==> config.mk <==
export PLATFORM = ihp-sg13g2
export DESIGN_NAME = vga_timing_gen
export DESIGN_NICKNAME = d
export VERILOG_FILES = /design/src/rtl/vga_timing_gen.sv
export SDC_FILE = /design/constraint.sdc
export NUM_CORES = 1
export LEC_CHECK = 0
export ABC_AREA = 1
export BUFFER_PORTS_ARGS = -buffer_cell sg13g2_buf_2
export CAP_MARGIN = 20
export CORE_MARGIN = 20
export CORE_UTILIZATION = 30
export DETAILED_ROUTE_END_ITERATION = 10
export PLACE_DENSITY_LB_ADDON = 0.1
export SETUP_SLACK_MARGIN = 0.1
export SLEW_MARGIN = 20
export SYNTH_ARGS = -nofsm -noshare
export SYNTH_HDL_FRONTEND = slang
export SYNTH_SLANG_ARGS = --single-unit
==> constraint.sdc <==
create_clock -name i_clk -period 4.15 [get_ports i_clk]
set_clock_uncertainty 0.15 [all_clocks]
set_input_delay 0.415 -clock i_clk [delete_from_list [all_inputs] [get_ports i_clk]]
set_output_delay 0.415 -clock i_clk [all_outputs]
set_load 0.05 [all_outputs]
==> src/rtl/vga_timing_gen.sv <==
// ---------------------------------------------------------------------------
// vga_timing_gen
//
// Purpose:
//   Parametrised raster timing generator. It walks a horizontal pixel counter
//   and a vertical line counter through active / front porch / sync / back
//   porch, and produces sync, blanking, pixel coordinates and per-line and
//   per-frame event pulses. One pixel is consumed for each cycle where
//   i_pix_stb is high. Everything else runs on the system clock.
//
// Optional feature:
//   VGA_FRAME_CNT_EN - when defined, adds a 16-bit frame counter output
//                      (o_frame) that advances together with o_screenend.
//
// Ports:
//   i_clk         system clock
//   i_rst_n       synchronous, active-low reset
//   i_pix_stb     pixel-advance qualifier (single-cycle pulse or held high)
//   o_hs          horizontal sync, HS_POL level while asserted
//   o_vs          vertical sync, VS_POL level while asserted
//   o_blanking    high outside the visible region
//   o_active      high inside the visible region
//   o_line_start  one-cycle pulse when the first pixel of a line is entered
//   o_screenend   one-cycle pulse when the last pixel of a frame is entered
//   o_animate     one-cycle pulse when the first blanked line is entered
//   o_x           visible pixel column, 0 while horizontally blanked
//   o_y           visible line, 0 while vertically blanked
//   o_frame       frame counter (VGA_FRAME_CNT_EN only)
// ---------------------------------------------------------------------------
module vga_timing_gen #(
  parameter int   H_ACTIVE = 640,
  parameter int   H_FP     = 16,
  parameter int   H_SYNC   = 96,
  parameter int   H_BP     = 48,
  parameter int   V_ACTIVE = 480,
  parameter int   V_FP     = 10,
  parameter int   V_SYNC   = 2,
  parameter int   V_BP     = 33,
  parameter logic HS_POL   = 1'b0,
  parameter logic VS_POL   = 1'b0,
  parameter int   XW       = 10,
  parameter int   YW       = 9,
  parameter int   CW       = 12
) (
  input  logic          i_clk,
  input  logic          i_rst_n,
  input  logic          i_pix_stb,
  output logic          o_hs,
  output logic          o_vs,
  output logic          o_blanking,
  output logic          o_active,
  output logic          o_line_start,
  output logic          o_screenend,
  output logic          o_animate,
  output logic [XW-1:0] o_x,
  output logic [YW-1:0] o_y
`ifdef VGA_FRAME_CNT_EN
  ,
  output logic [15:0]   o_frame
`endif
);

  // -------------------------------------------------------------------------
  // Derived geometry. All boundaries are pre-cast to the counter width so
  // the comparisons below are width-clean.
  // -------------------------------------------------------------------------
  localparam int H_TOTAL = H_ACTIVE + H_FP + H_SYNC + H_BP;
  localparam int V_TOTAL = V_ACTIVE + V_FP + V_SYNC + V_BP;

  localparam logic [CW-1:0] H_ACT_END  = CW'(H_ACTIVE);
  localparam logic [CW-1:0] H_SYNC_BEG = CW'(H_ACTIVE + H_FP);
  localparam logic [CW-1:0] H_SYNC_END = CW'(H_ACTIVE + H_FP + H_SYNC);
  localparam logic [CW-1:0] H_LAST     = CW'(H_TOTAL - 1);

  localparam logic [CW-1:0] V_ACT_END  = CW'(V_ACTIVE);
  localparam logic [CW-1:0] V_SYNC_BEG = CW'(V_ACTIVE + V_FP);
  localparam logic [CW-1:0] V_SYNC_END = CW'(V_ACTIVE + V_FP + V_SYNC);
  localparam logic [CW-1:0] V_LAST     = CW'(V_TOTAL - 1);

  localparam logic [CW-1:0] CNT_ONE    = CW'(1);

  // Raster position currently presented on the outputs.
  logic [CW-1:0] h_cnt;
  logic [CW-1:0] v_cnt;

  // Position the raster moves to if this cycle carries a strobe.
  logic [CW-1:0] h_nxt;
  logic [CW-1:0] v_nxt;

  // Output values decoded from the next position.
  logic          hs_nxt;
  logic          vs_nxt;
  logic          h_vis_nxt;
  logic          v_vis_nxt;
  logic          active_nxt;
  logic          line_start_nxt;
  logic          screenend_nxt;
  logic          animate_nxt;
  logic [XW-1:0] x_nxt;
  logic [YW-1:0] y_nxt;

  // Next-position arithmetic: the line counter advances only when the pixel
  // counter wraps, and both wrap together on the last pixel of the frame.
  always_comb begin
    h_nxt = h_cnt;
    v_nxt = v_cnt;
    if (h_cnt == H_LAST) begin
      h_nxt = '0;
      if (v_cnt == V_LAST) begin
        v_nxt = '0;
      end else begin
        v_nxt = v_cnt + CNT_ONE;
      end
    end else begin
      h_nxt = h_cnt + CNT_ONE;
    end
  end

  // Decode the next position rather than the current one so that the
  // registered outputs line up with the counters after the same edge.
  always_comb begin
    h_vis_nxt      = (h_nxt < H_ACT_END);
    v_vis_nxt      = (v_nxt < V_ACT_END);
    active_nxt     = h_vis_nxt && v_vis_nxt;
    hs_nxt         = ((h_nxt >= H_SYNC_BEG) && (h_nxt < H_SYNC_END)) ? HS_POL : ~HS_POL;
    vs_nxt         = ((v_nxt >= V_SYNC_BEG) && (v_nxt < V_SYNC_END)) ? VS_POL : ~VS_POL;
    x_nxt          = h_vis_nxt ? h_nxt[XW-1:0] : '0;
    y_nxt          = v_vis_nxt ? v_nxt[YW-1:0] : '0;
    line_start_nxt = (h_nxt == '0);
    screenend_nxt  = (h_nxt == H_LAST) && (v_nxt == V_LAST);
    animate_nxt    = (h_nxt == '0) && (v_nxt == V_ACT_END);
  end

  // Raster counters. Reset wins over the strobe; without a strobe the
  // position simply holds.
  always_ff @(posedge i_clk) begin
    if (!i_rst_n) begin
      h_cnt <= '0;
      v_cnt <= '0;
    end else if (i_pix_stb) begin
      h_cnt <= h_nxt;
      v_cnt <= v_nxt;
    end
  end

  // Level outputs (sync, blanking, coordinates) only change on a strobe.
  // Reset values are exactly the decode of position (0,0).
  always_ff @(posedge i_clk) begin
    if (!i_rst_n) begin
      o_hs       <= ~HS_POL;
      o_vs       <= ~VS_POL;
      o_blanking <= 1'b0;
      o_active   <= 1'b1;
      o_x        <= '0;
      o_y        <= '0;
    end else if (i_pix_stb) begin
      o_hs       <= hs_nxt;
      o_vs       <= vs_nxt;
      o_blanking <= ~active_nxt;
      o_active   <= active_nxt;
      o_x        <= x_nxt;
      o_y        <= y_nxt;
    end
  end

  // Event pulses are cleared on every cycle without a strobe, so a pulse is
  // one system clock wide even when the strobe is sparse. With the strobe
  // held high the position moves every cycle, which also keeps them narrow.
  always_ff @(posedge i_clk) begin
    if (!i_rst_n) begin
      o_line_start <= 1'b1;
      o_screenend  <= 1'b0;
      o_animate    <= 1'b0;
    end else if (i_pix_stb) begin
      o_line_start <= line_start_nxt;
      o_screenend  <= screenend_nxt;
      o_animate    <= animate_nxt;
    end else begin
      o_line_start <= 1'b0;
      o_screenend  <= 1'b0;
      o_animate    <= 1'b0;
    end
  end

`ifdef VGA_FRAME_CNT_EN
  // Frame counter steps on the same edge that raises o_screenend and wraps
  // silently at 16 bits.
  always_ff @(posedge i_clk) begin
    if (!i_rst_n) begin
      o_frame <= '0;
    end else if (i_pix_stb && screenend_nxt) begin
      o_frame <= o_frame + 16'd1;
    end
  end
`endif

endmodule
### Word level (Yosys, flattened, before mapping)

Index checks and enable logic that the tools add are counted.

| word-level totals | value |
|---|---|
| flip-flop bits (word level) | 50 |
| bits in latches | 0 |
| memory bits (writable) | 0 |
| memory bits (read-only) | 0 |
| bits of input ports | 3 |
| output and inout bits | 26 |
| word-level logic and storage cells | 40 |
| memories | 0 |

| operators by class | value |
|---|---|
| add/subtract/negate cells | 2 |
| multipliers | 0 |
| divide/modulo/power cells | 0 |
| magnitude comparators | 6 |
| eq/ne operators | 5 |
| shift operators | 0 |
| muxes and demuxes | 8 |
| bitwise logic cells | 1 |
| reductions and logical operators | 7 |

Operator list:

| cell | count |
|---|---|
| 12-bit by 10-bit equality test with 1-bit output, second input constant | 4 |
| 12-bit 2-to-1 mux | 3 |
| 12-bit by 1-bit adder with 12-bit output, second input constant | 2 |
| 12-bit by 10-bit less-than comparator with 1-bit output, second input constant | 2 |
| 12-bit by 9-bit less-than comparator with 1-bit output, second input constant | 2 |
| 12-bit by 9-bit equality test with 1-bit output, second input constant | 1 |
| 12-bit by 10-bit >= comparator with 1-bit output, second input constant | 1 |
| 12-bit by 9-bit >= comparator with 1-bit output, second input constant | 1 |
| 12-bit logical NOT | 1 |
| 10-bit 2-to-1 mux | 1 |
| 9-bit 2-to-1 mux | 1 |
| 1-bit logical AND | 5 |
| 1-bit 2-to-1 mux | 3 |
| 2-bit AND reduction | 1 |
| 1-bit inverter | 1 |

### Longest topological paths before layout

Gate-level depths: netlist of run 1.

| logic depth | value |
|---|---|
| depth after elaboration | 6 |
| depth in mapped cells | 15 |
| mapped depth without buffers | 15 |

### Least setup slack after synthesis of run 1

Ideal clock, no wire load.

| timing | value |
|---|---|
| path type | register to register |
| from | register h_cnt[0] |
| to | register o_blanking |
| setup time | 0.121 ns |
| arrival | 1.437 ns |
| data required time | 3.879 ns |
| path slack | 2.442 ns |
| cell stages (with the launch flop) | 16 |
| path buffers | 1 |
| clock period less this slack | 1.708 ns |
| path through | dfrbpq_1 nand2_2 nor2_2 nand3_1 nor2_2 nand2_1 nor2_2 nand2_1 xor2_1 nand2_1 nor2b_2 and2_1 buf_8 nand2_2 nor2_1 nor2_1 |

| on the way | value |
|---|---|
| word-level cells in the longest chain between the ends | 5 |
| elaborated cells between the ends (all ways) | 8 |
| those cells by class | add/sub: 1; order compare: 2; eq/ne: 1; mux: 2; bitwise: 1; reduce/logical: 1 |

Ends and longest elaborated chain:

| element | line | text |
|---|---|---|
| from (decl) | 83 | `logic [CW-1:0] h_cnt;` |
| from (signal assigned) | 141 | `h_cnt <= h_nxt;` |
| 12-bit by 1-bit adder with 12-bit output or 12-bit by 10-bit equality test with 1-bit output (tied branches) | 115, 107 |  |
| 12-bit 2-to-1 mux | 107 | `if (h_cnt == H_LAST) begin` |
| 12-bit by 10-bit less-than comparator with 1-bit output or 12-bit by 9-bit less-than comparator with 1-bit output (tied branches) | 122, 123 |  |
| 1-bit logical AND (*) | 124 | `active_nxt = h_vis_nxt && v_vis_nxt;` |
| 1-bit inverter (*) | 159 | `o_blanking <= ~active_nxt;` |
| to (signal assigned) | 159 |  |
| to (decl) | 50 | `output logic o_blanking,` |

Mark *: on every way between the ends. The rest lies on a longest branch, timed or not.
A chain may end at the register's enable or synchronous reset.

### Worst setup path after layout of run 1

| timing | value |
|---|---|
| from | register h_cnt[1] |
| to | register o_x[7] |

| on the way | value |
|---|---|
| word-level cells in the longest chain between the ends | 4 |
| elaborated cells between the ends (all ways) | 5 |
| those cells by class | add/sub: 1; order compare: 1; eq/ne: 1; mux: 2 |

Ends and longest elaborated chain:

| element | line | text |
|---|---|---|
| 12-bit by 1-bit adder with 12-bit output or 12-bit by 10-bit equality test with 1-bit output (tied branches) | 115, 107 |  |
| 12-bit 2-to-1 mux (*) | 107 |  |
| 12-bit by 10-bit less-than comparator with 1-bit output | 122 | `h_vis_nxt = (h_nxt < H_ACT_END);` |
| 10-bit 2-to-1 mux (*) | 127 | `x_nxt = h_vis_nxt ? h_nxt[XW-1:0] : '0;` |
| to (signal assigned) | 161 | `o_x <= x_nxt;` |
| to (decl) | 55 | `output logic [XW-1:0] o_x,` |

Marks and branches as above.

==> results of run 1 <==
## where the power goes
part	internal, mW	total, mW	switching [mW]
Clock	0.0844	0.197	0.112
Combinational	0.0135	0.0519	0.0383
Sequential	0.657	0.662	0.00514
Total	0.754	0.910	0.155
## metal layers
metal	vias up	GRT usage	part of all wire
Metal5	-	0	0
Metal2	1035	0.118	0.54
Metal4	0	0	0.013
Metal3	17	0.0764	0.44
Metal1	1313	-	-
## placed cells by master, fill, tap and decap left out, drive strengths merged, types with 6 or more instances in the layout
master | synthesis | layout
inv | 46 | 52
a21oi | 49 | 49
nand2 | 81 | 81
nor2 | 39 | 39
tiehi | 1 | 50
nand3 | 14 | 14
nor2b | 7 | 7
xnor2 | 6 | 6
nor3 | 12 | 12
buf | 16 | 57
o21ai | 11 | 11
dfrbpq | 50 | 50
nand4 | 8 | 8
## worst max path at each step
stage,depth (start not counted),endpoint,from
finish,14,o_x[7],h_cnt[1]
global route,14,o_x[7],h_cnt[0]
CTS,14,o_x[7],h_cnt[0]
detailed placement,14,o_x[7],h_cnt[0]
global placement,14,o_x[6],h_cnt[0]
floorplan,15,o_blanking,h_cnt[0]
## metrics by stage
step | instance area (sq um) | hold slack, ns
after CTS | 5780 | 0.163
final | 5780 | 0.159
after floorplan | 5390 | 0.133
after detailed placement | 5610 | 0.148
after global routing | 5780 | 0.170
after global placement | 5610 | 0.146
## synth_stat cells, drive strengths merged
library cell,count,area share
nand4,8,0.017
nand2b,4,0.0072
buf,16,0.034
dfrbpq,50,0.49
or2,1,0.0018
nand3b,3,0.0076
and2,2,0.0036
nand2,81,0.12
a21oi,49,0.088
nor4,2,0.0065
a22oi,1,0.0022
o21ai,11,0.020
inv,46,0.050
nor2b,7,0.013
xor2,4,0.012
nand3,14,0.025
nor2,39,0.059
nor3,12,0.026
tiehi,1,0.0014
xnor2,6,0.017
## flip-flops by register name (all words and copies together) (netlist names), 9 cells and up
name / flops
h_cnt: 12
v_cnt: 12
o_y: 9
o_x: 10
## cell families after synthesis
| logic type | count (synthesis) |
|---|---|
| AND/OR/NAND/NOR | 173 |
| AO/OA/AOI/OAI | 61 |
| other | 1 |
| XOR/XNOR | 10 |
| buffers and inverters | 62 |
| flip-flops | 50 |
## final cells by class
cell class,count,area (sq um)
Inverter,46,252
Clock inverter,6,32.7
Fill cell,1125,10300
Timing Repair Buffer,48,399
Multi-Input combinational cell,244,2150
Tie cell,50,363
Clock buffer,9,131
Sequential cell,50,2450
## worst max-delay path, cell delays in order (launching register included)
cell and delay (ns):
dfrbpq_1 0.23, nand2_2 0.09, nor2_2 0.14, nand3_1 0.19, nor2_2 0.12, nand2_1 0.10
nor2_2 0.09, nand2_1 0.07, xor2_1 0.10, nand2_1 0.11, nor2b_2 0.07, and2_1 0.13
buf_1 0.20, nand2b_1 0.10, a21oi_1 0.07
==> metrics.yaml, run 1 <==
status:
  status: "completed"
timing:
  finalCritPeriodShare: 0.505
  rsz0062_at_grt: "no"
  fmax_ghz: 0.477
  drv_slew: 0
  final.setup.tns_ns: 0
  min_period_ns: 2.10
  finalWorstSetupSlack_ns: 2.05
  worstMarginPinSlew_ns: 0.230
  drv_fanout: 0
  hold_violations: 0
  maxSlewHeadroom: 0.908
  setup_violations: 0
finish:
  final_core_util: 0.359
  syn_to_final_growth_pct: 14.9
  fin_nets: 452
  fin_cells: 453
  drive_above_1_share: 0.115
  antenna_cells: 0
worst_setup_path:
  cp.arrival_ns: 2.06
  reg2reg_from: "h_cnt[1]"
  crit_path_start_kind: "register"
  critPathRequiredTime_ns: 4.11
  criticalPathCategory: "register to register"
  timing.rr.end: "o_x[7]"
  worstRegToRegCells: 14
  end_kind: "register"
  reg2reg_slack_ns: 2.05
  path_max_fanout: 8
placement:
  gp_congestion: 0.471
  place_ws_ns: 2.05
  dpl.hpwl_mm: 7.54
  post-place-cells: 438
  portBuffers: 28
synthesis:
  synth_compound_area_frac: 0.110
  synthMuxAreaShare: 0
  netlist_instances: 357
  ys_types: 28
  ys_warn_count: 1
  yosysSeqAreaShare: 0.487
  synth_xor_area_frac: 0.0289
  synth_seq_cells: 50
  synth_simple_gate_area_frac: 0.288
  synth_area_sq_um: 5030
  synth_comb_area_leader: "simple AND/OR/NAND/NOR gates"
  synth.avg_cell_area_sq_um: 14.1
global_routing:
  grtUsageTotal: 0.0474
  grt_pass1_vias: 2522
  grt_max_degree: 9
  grt_pass1_wl_mm: 15.3
  antenna_found_initial: 0
  grt.overflow.total: 0
routing:
  wl_metal4_microns: 123
  vias: 2365
  drt-metal2-wl_mm: 5.09
  drt-initial-drc-count: 78
  wirelength_mm: 9.35
  ant_nets: 0
  wl_per_cell_microns: 20.6
  drc: 0
  dr.pass1.iters: 4
  vias_per_cell: 5.22
  wl_metal3_mm: 4.14
clocking:
  ctsResizeCount: 0
  insertion_delay_ns: 0.24
  clock_sinks: 50
  cts_tree: "done"
  postCtsSetupBuffers: 0
  cts_made_buffers: 9
  root_buffer: "buf_4"
  clk_pin_slew_ns: 0.05
  holdBufCountCts: 0
  clockBufferDepth: 2
  htree_levels: 3
power_and_ir_drop:
  totalPowerFinal_mw: 0.910
  p_leak_nw: 646
  pwr_density_cell_nw_per_um2: 158
  vdd_ir_drop_max_uv: 954
job:
  max_cap_violations: 0
die:
  fp.dieW_microns: 169
  die-area_sq_um: 28700
  pin_count: 29
  rows: 33
  start_util: 0.312
  taps: 0
  coreArea_sq_um: 16100
  die_h_microns: 169
worst_hold_path:
  min_path_cells: 2
  hp-class: "register to register"
  worstHoldStart: "o_y[7]"
  holdPathEnd: "o_y[7]"
No activity file was read; power rests on OpenSTA's default activity.
==> run 2, diff against run 1 <==
==> constraint.sdc (replaced) <==
create_clock -name i_clk -period 1.9 [get_ports i_clk]
set_clock_uncertainty 0.15 [all_clocks]
set_input_delay 0.19 -clock i_clk [delete_from_list [all_inputs] [get_ports i_clk]]
set_output_delay 0.19 -clock i_clk [all_outputs]
set_load 0.05 [all_outputs]
==> metrics.yaml, run 2 (same netlist as run 1, synthesis figures left out) <==
status:
  status: "completed"
worst_hold_path:
  hp-class: "primary input to register"
  holdPathEnd: "o_animate"
  worstHoldStart: "i_pix_stb"
  min_path_cells: 5
finish:
  syn_to_final_growth_pct: 24.9
  mostFrequentLayoutCell: "nand2_1"
  nFillCells: 1112
  multi_input_area_sq_um: 2220
  final_core_util: 0.390
  antenna_cells: 0
  reg_top3: "h_cnt x12, v_cnt x12, o_x x10"
  final_cell_mix: "nand2_1 (68), buf_1 (59), tiehi (50)"
  seqCellArea_sq_um: 2460
  fin_nets: 502
  fin_cells: 503
  drive_above_1_share: 0.173
routing:
  vias: 2574
  drc: 0
  dr.pass1.iters: 4
  vias_per_cell: 5.12
  wirelength_mm: 9.90
  ant_nets: 0
  drt-metal2-wl_mm: 5.66
  wl_metal4_microns: 107
  wl_metal3_mm: 4.14
  drt-initial-drc-count: 77
  wl_per_cell_microns: 19.7
power_and_ir_drop:
  pwr_density_cell_nw_per_um2: 320
  p_leak_nw: 619
  p_int_mw: 1.66
  switchingPower_mw: 0.347
  p_sw_frac: 0.173
  pwr-share-seq: 0.719
  clkPwrFrac: 0.216
  pwr-share-comb: 0.066
  vdd_ir_drop_max_uv: 4760
  totalPowerFinal_mw: 2.01
clocking:
  htree_levels: 3
  cts_made_buffers: 9
  clockBufferDepth: 2
  cts_tree: "done"
  clock_sinks: 50
  holdBufCountCts: 0
  clk_pin_slew_ns: 0.05
  root_buffer: "buf_4"
  insertion_delay_ns: 0.24
placement:
  portBuffers: 28
  post-place-cells: 464
  gp_congestion: 0.472
  dpl.hpwl_mm: 7.71
global_routing:
  grt_pass1_vias: 2624
  grt_pass1_wl_mm: 15.7
  grt_max_degree: 9
  grtUsageTotal: 0.0480
  antenna_found_initial: 0
  grt.overflow.total: 0
timing:
  hold_violations: 0
  worstMarginPinSlew_ns: 0.216
  rsz0062_at_grt: "yes"
  drv_slew: 0
  final.setup.tns_ns: 0
  finalCritPeriodShare: 0.941
  fmax_ghz: 0.560
  maxSlewHeadroom: 0.914
  setup_violations: 0
  min_period_ns: 1.79
  drv_fanout: 0
die:
  rows: 33
  fp.dieW_microns: 169
  coreArea_sq_um: 16100
  pin_count: 29
  die-area_sq_um: 28700
  taps: 0
  die_h_microns: 169
  start_util: 0.312
worst_setup_path:
  reg2reg_slack_ns: 0.11
  worstRegToRegCells: 14
  end_kind: "register"
  critPathRequiredTime_ns: 1.86
  path_max_fanout: 8
  cp.arrival_ns: 1.75
  criticalPathCategory: "register to register"
  crit_path_start_kind: "register"
  reg2reg_from: "h_cnt[1]"
  timing.rr.end: "o_x[6]"
job:
  max_cap_violations: 0
==> run 2: worst max path at each step <==
stage / slack (ns) / start / cells past startpoint / to
3_3_place_gp: 0.02 / h_cnt[1] / 12 / o_y[0]
6_report: 0.11 / h_cnt[1] / 14 / o_x[6]
2_1_floorplan: 0.19 / h_cnt[0] / 15 / o_blanking
4_1_cts: 0.11 / h_cnt[9] / 16 / o_vs
5_1_grt: -0.05 / h_cnt[1] / 14 / o_x[3]
3_5_place_dp: -0.04 / h_cnt[1] / 12 / o_y[0]
==> run 2: repair_timing <==
action                     in CTS  in global routing
resized for setup              10                 23
pin swaps                       5                 18
setup endpoints to repair      23                 26
setup buffers                  11                 13
==> run 2: power groups by stage <==
stage          Sequential [mW]  Clock, mW  Combinational [mW]
4_1_cts                   1.44      0.458               0.131
2_1_floorplan             1.48          0              0.0764
3_5_place_dp              1.46          0               0.124
6_report                  1.44      0.434               0.132
3_3_place_gp              1.46          0               0.123
5_1_grt                   1.44      0.497               0.150
==> run 2: per-stage QoR <==
stage | instance area, sq um | setup slack [ns] | hold WS (ns)
2_1_floorplan | 5390 | 0.192 | 0.133
3_3_place_gp | 5820 | 0.0155 | 0.144
3_5_place_dp | 5830 | -0.0373 | 0.144
4_1_cts | 6110 | 0.105 | 0.110
5_1_grt | 6280 | -0.0480 | 0.126
6_report | 6280 | 0.113 | 0.115
==> run 2: layer usage <==
metal   up-vias  GRT usage  part of all wire
Metal5        -          0                 0
Metal4        0          0             0.011
Metal3       31     0.0748              0.42
Metal1     1415          -                 -
Metal2     1128      0.123              0.57
==> run 2: area by class of cell <==
| type | count | area share |
|---|---|---|
| inverters | 46 | 0.0407 |
| repair buffers | 98 | 0.131 |
| multi-input cells | 244 | 0.353 |
| clock buffers | 9 | 0.0208 |
| clock inverters | 6 | 0.00520 |
| tie cells | 50 | 0.0578 |
| flip-flops and latches | 50 | 0.391 |
==> run 2: critical path: stages, from the launching register on <==
cell      delay (ns)
dfrbpq_2        0.21
nand2_2         0.08
nor2_2          0.10
nand3_1         0.12
nor2_2          0.11
nand2_2         0.08
nor2_2          0.10
nand2_1         0.08
xor2_1          0.13
nand2_2         0.09
nor2b_2         0.07
and2_2          0.13
buf_8           0.09
nand2_1         0.05
a21oi_1         0.07
==> run 3, diff against run 2 <==
==> constraint.sdc (replaced) <==
create_clock -name i_clk -period 1.5 [get_ports i_clk]
set_clock_uncertainty 0.15 [all_clocks]
set_input_delay 0.15 -clock i_clk [delete_from_list [all_inputs] [get_ports i_clk]]
set_output_delay 0.15 -clock i_clk [all_outputs]
set_load 0.05 [all_outputs]
==> metrics.yaml, run 3 (same netlist as run 1, synthesis figures left out) <==
global_routing:
  grt_max_degree: 9
  grt_pass1_vias: 2851
  grt_pass1_wl_mm: 17.4
  grt.overflow.total: 0
  antenna_found_initial: 0
  grtUsageTotal: 0.0537
die:
  coreArea_sq_um: 16100
  fp.dieW_microns: 169
  die-area_sq_um: 28700
  taps: 0
  die_h_microns: 169
  pin_count: 29
  rows: 33
  start_util: 0.312
clocking:
  root_buffer: "buf_4"
  cts_made_buffers: 9
  clock_sinks: 50
  holdBufCountCts: 0
  clockBufferDepth: 2
  htree_levels: 3
  clk_pin_slew_ns: 0.06
  cts_tree: "done"
  insertion_delay_ns: 0.24
placement:
  post-place-cells: 536
  portBuffers: 28
  dpl.hpwl_mm: 8.43
  gp_congestion: 0.472
  placed_cell_area_sq_um: 6440
  place_ws_ns: -0.368
routing:
  wirelength_mm: 11.1
  drt-initial-drc-count: 103
  wl_per_cell_microns: 19.0
  vias: 2796
  dr.pass1.iters: 4
  ant_nets: 0
  vias_per_cell: 4.80
  drc: 0
worst_setup_path:
  end_kind: "register"
  reg2reg_slack_ns: -0.33
  cp.arrival_ns: 1.81
  timing.rr.end: "o_x[8]"
  path_max_fanout: 2
  crit_path_start_kind: "register"
  cp-endpoint: "o_x[8]"
  criticalPathCategory: "register to register"
  worstRegToRegCells: 17
  crit_start: "h_cnt[2]"
  reg2reg_from: "h_cnt[2]"
  critPathRequiredTime_ns: 1.48
finish:
  final_core_util: 0.445
  final_cell_mix: "buf_1 (115), nand2_1 (59), buf_2 (54)"
  antenna_cells: 0
  syn_to_final_growth_pct: 42.5
  mostFrequentLayoutCell: "buf_1"
  drive_above_1_share: 0.278
  reg_top3: "h_cnt x12, v_cnt x12, o_x x10"
  fin_cells: 583
  final_cell_area_sq_um: 7170
  fin_nets: 581
  nFillCells: 1064
job:
  max_cap_violations: 0
timing:
  hold_violations: 0
  finalWorstSetupSlack_ns: -0.325
  min_period_ns: 1.83
  maxSlewHeadroom: 0.908
  drv_slew: 0
  setup_violations: 37
  final.setup.tns_ns: -7.73
  finalCritPeriodShare: 1.22
  drv_fanout: 0
  fin_worst_hold_slack_ns: 0.0768
  worstMarginPinSlew_ns: 0.231
  rsz0062_at_grt: "yes"
  fmax_ghz: 0.548
power_and_ir_drop:
  p_leak_nw: 575
  clkPwrFrac: 0.220
  totalPowerFinal_mw: 2.61
  pwr-share-seq: 0.700
  switchingPower_mw: 0.474
  pwr_density_cell_nw_per_um2: 364
  pwr-share-comb: 0.080
  vdd_ir_drop_max_uv: 3750
  p_sw_frac: 0.182
  p_int_mw: 2.13
status:
  violations: "setup timing"
  status: "finished, violations left"
worst_hold_path:
  hp-class: "primary input to register"
==> run 3: critical path, stage by stage, from the launching register on <==
cell and delay (ns):
dfrbpq_2 0.20, nand2_2 0.06, nor2_2 0.08, buf_2 0.09, nand3_1 0.12, nor2_2 0.10
buf_1 0.08, buf_2 0.08, a21oi_1 0.08, nor3_2 0.13, nand2_1 0.12, nor2b_2 0.11
buf_1 0.07, buf_1 0.07, buf_1 0.06, buf_1 0.07, nand2_2 0.03, a21oi_2 0.04
==> run 3: repair_timing <==
action,CTS,global route
resized for setup,41,49
pin swaps,16,22
setup buffers,24,7
endpoints found under the setup margin,43,46
==> run 3: final cells by class <==
cell class / instances / area [sq um] / area share
Inverter: 46 / 276 / 0.0385
Timing Repair Buffer: 177 / 1500 / 0.210
Clock buffer: 10 / 138 / 0.0192
Tie cell: 50 / 363 / 0.0506
Multi-Input combinational cell: 244 / 2400 / 0.334
Sequential cell: 50 / 2460 / 0.343
Clock inverter: 6 / 32.7 / 0.00456
==> run 3: worst min-delay path by stage <==
stage / start / cells past startpoint / endpoint
2_1_floorplan: v_cnt[8] / 2 / v_cnt[8]
3_3_place_gp: o_y[6] / 2 / o_y[6]
3_5_place_dp: o_y[6] / 2 / o_y[6]
4_1_cts: i_pix_stb / 5 / o_animate
5_1_grt: i_pix_stb / 5 / o_animate
6_report: i_pix_stb / 5 / o_animate
==> run 3: power groups by stage <==
stage	clock network [mW]	registers [mW]	logic (mW)
detailed placement	0	1.85	0.185
global route	0.661	1.82	0.235
finish	0.574	1.83	0.209
global placement	0	1.85	0.184
CTS	0.605	1.82	0.197
floorplan	0	1.87	0.0986
==> run 3: per-layer routing <==
layer	vias up	part of all wire	wire, microns	GRT usage
Metal1	1580	-	-	-
Metal2	1167	0.55	6140	0.141
Metal3	49	0.41	4580	0.0814
Metal4	0	0.032	352	0
Metal5	-	0	0	0
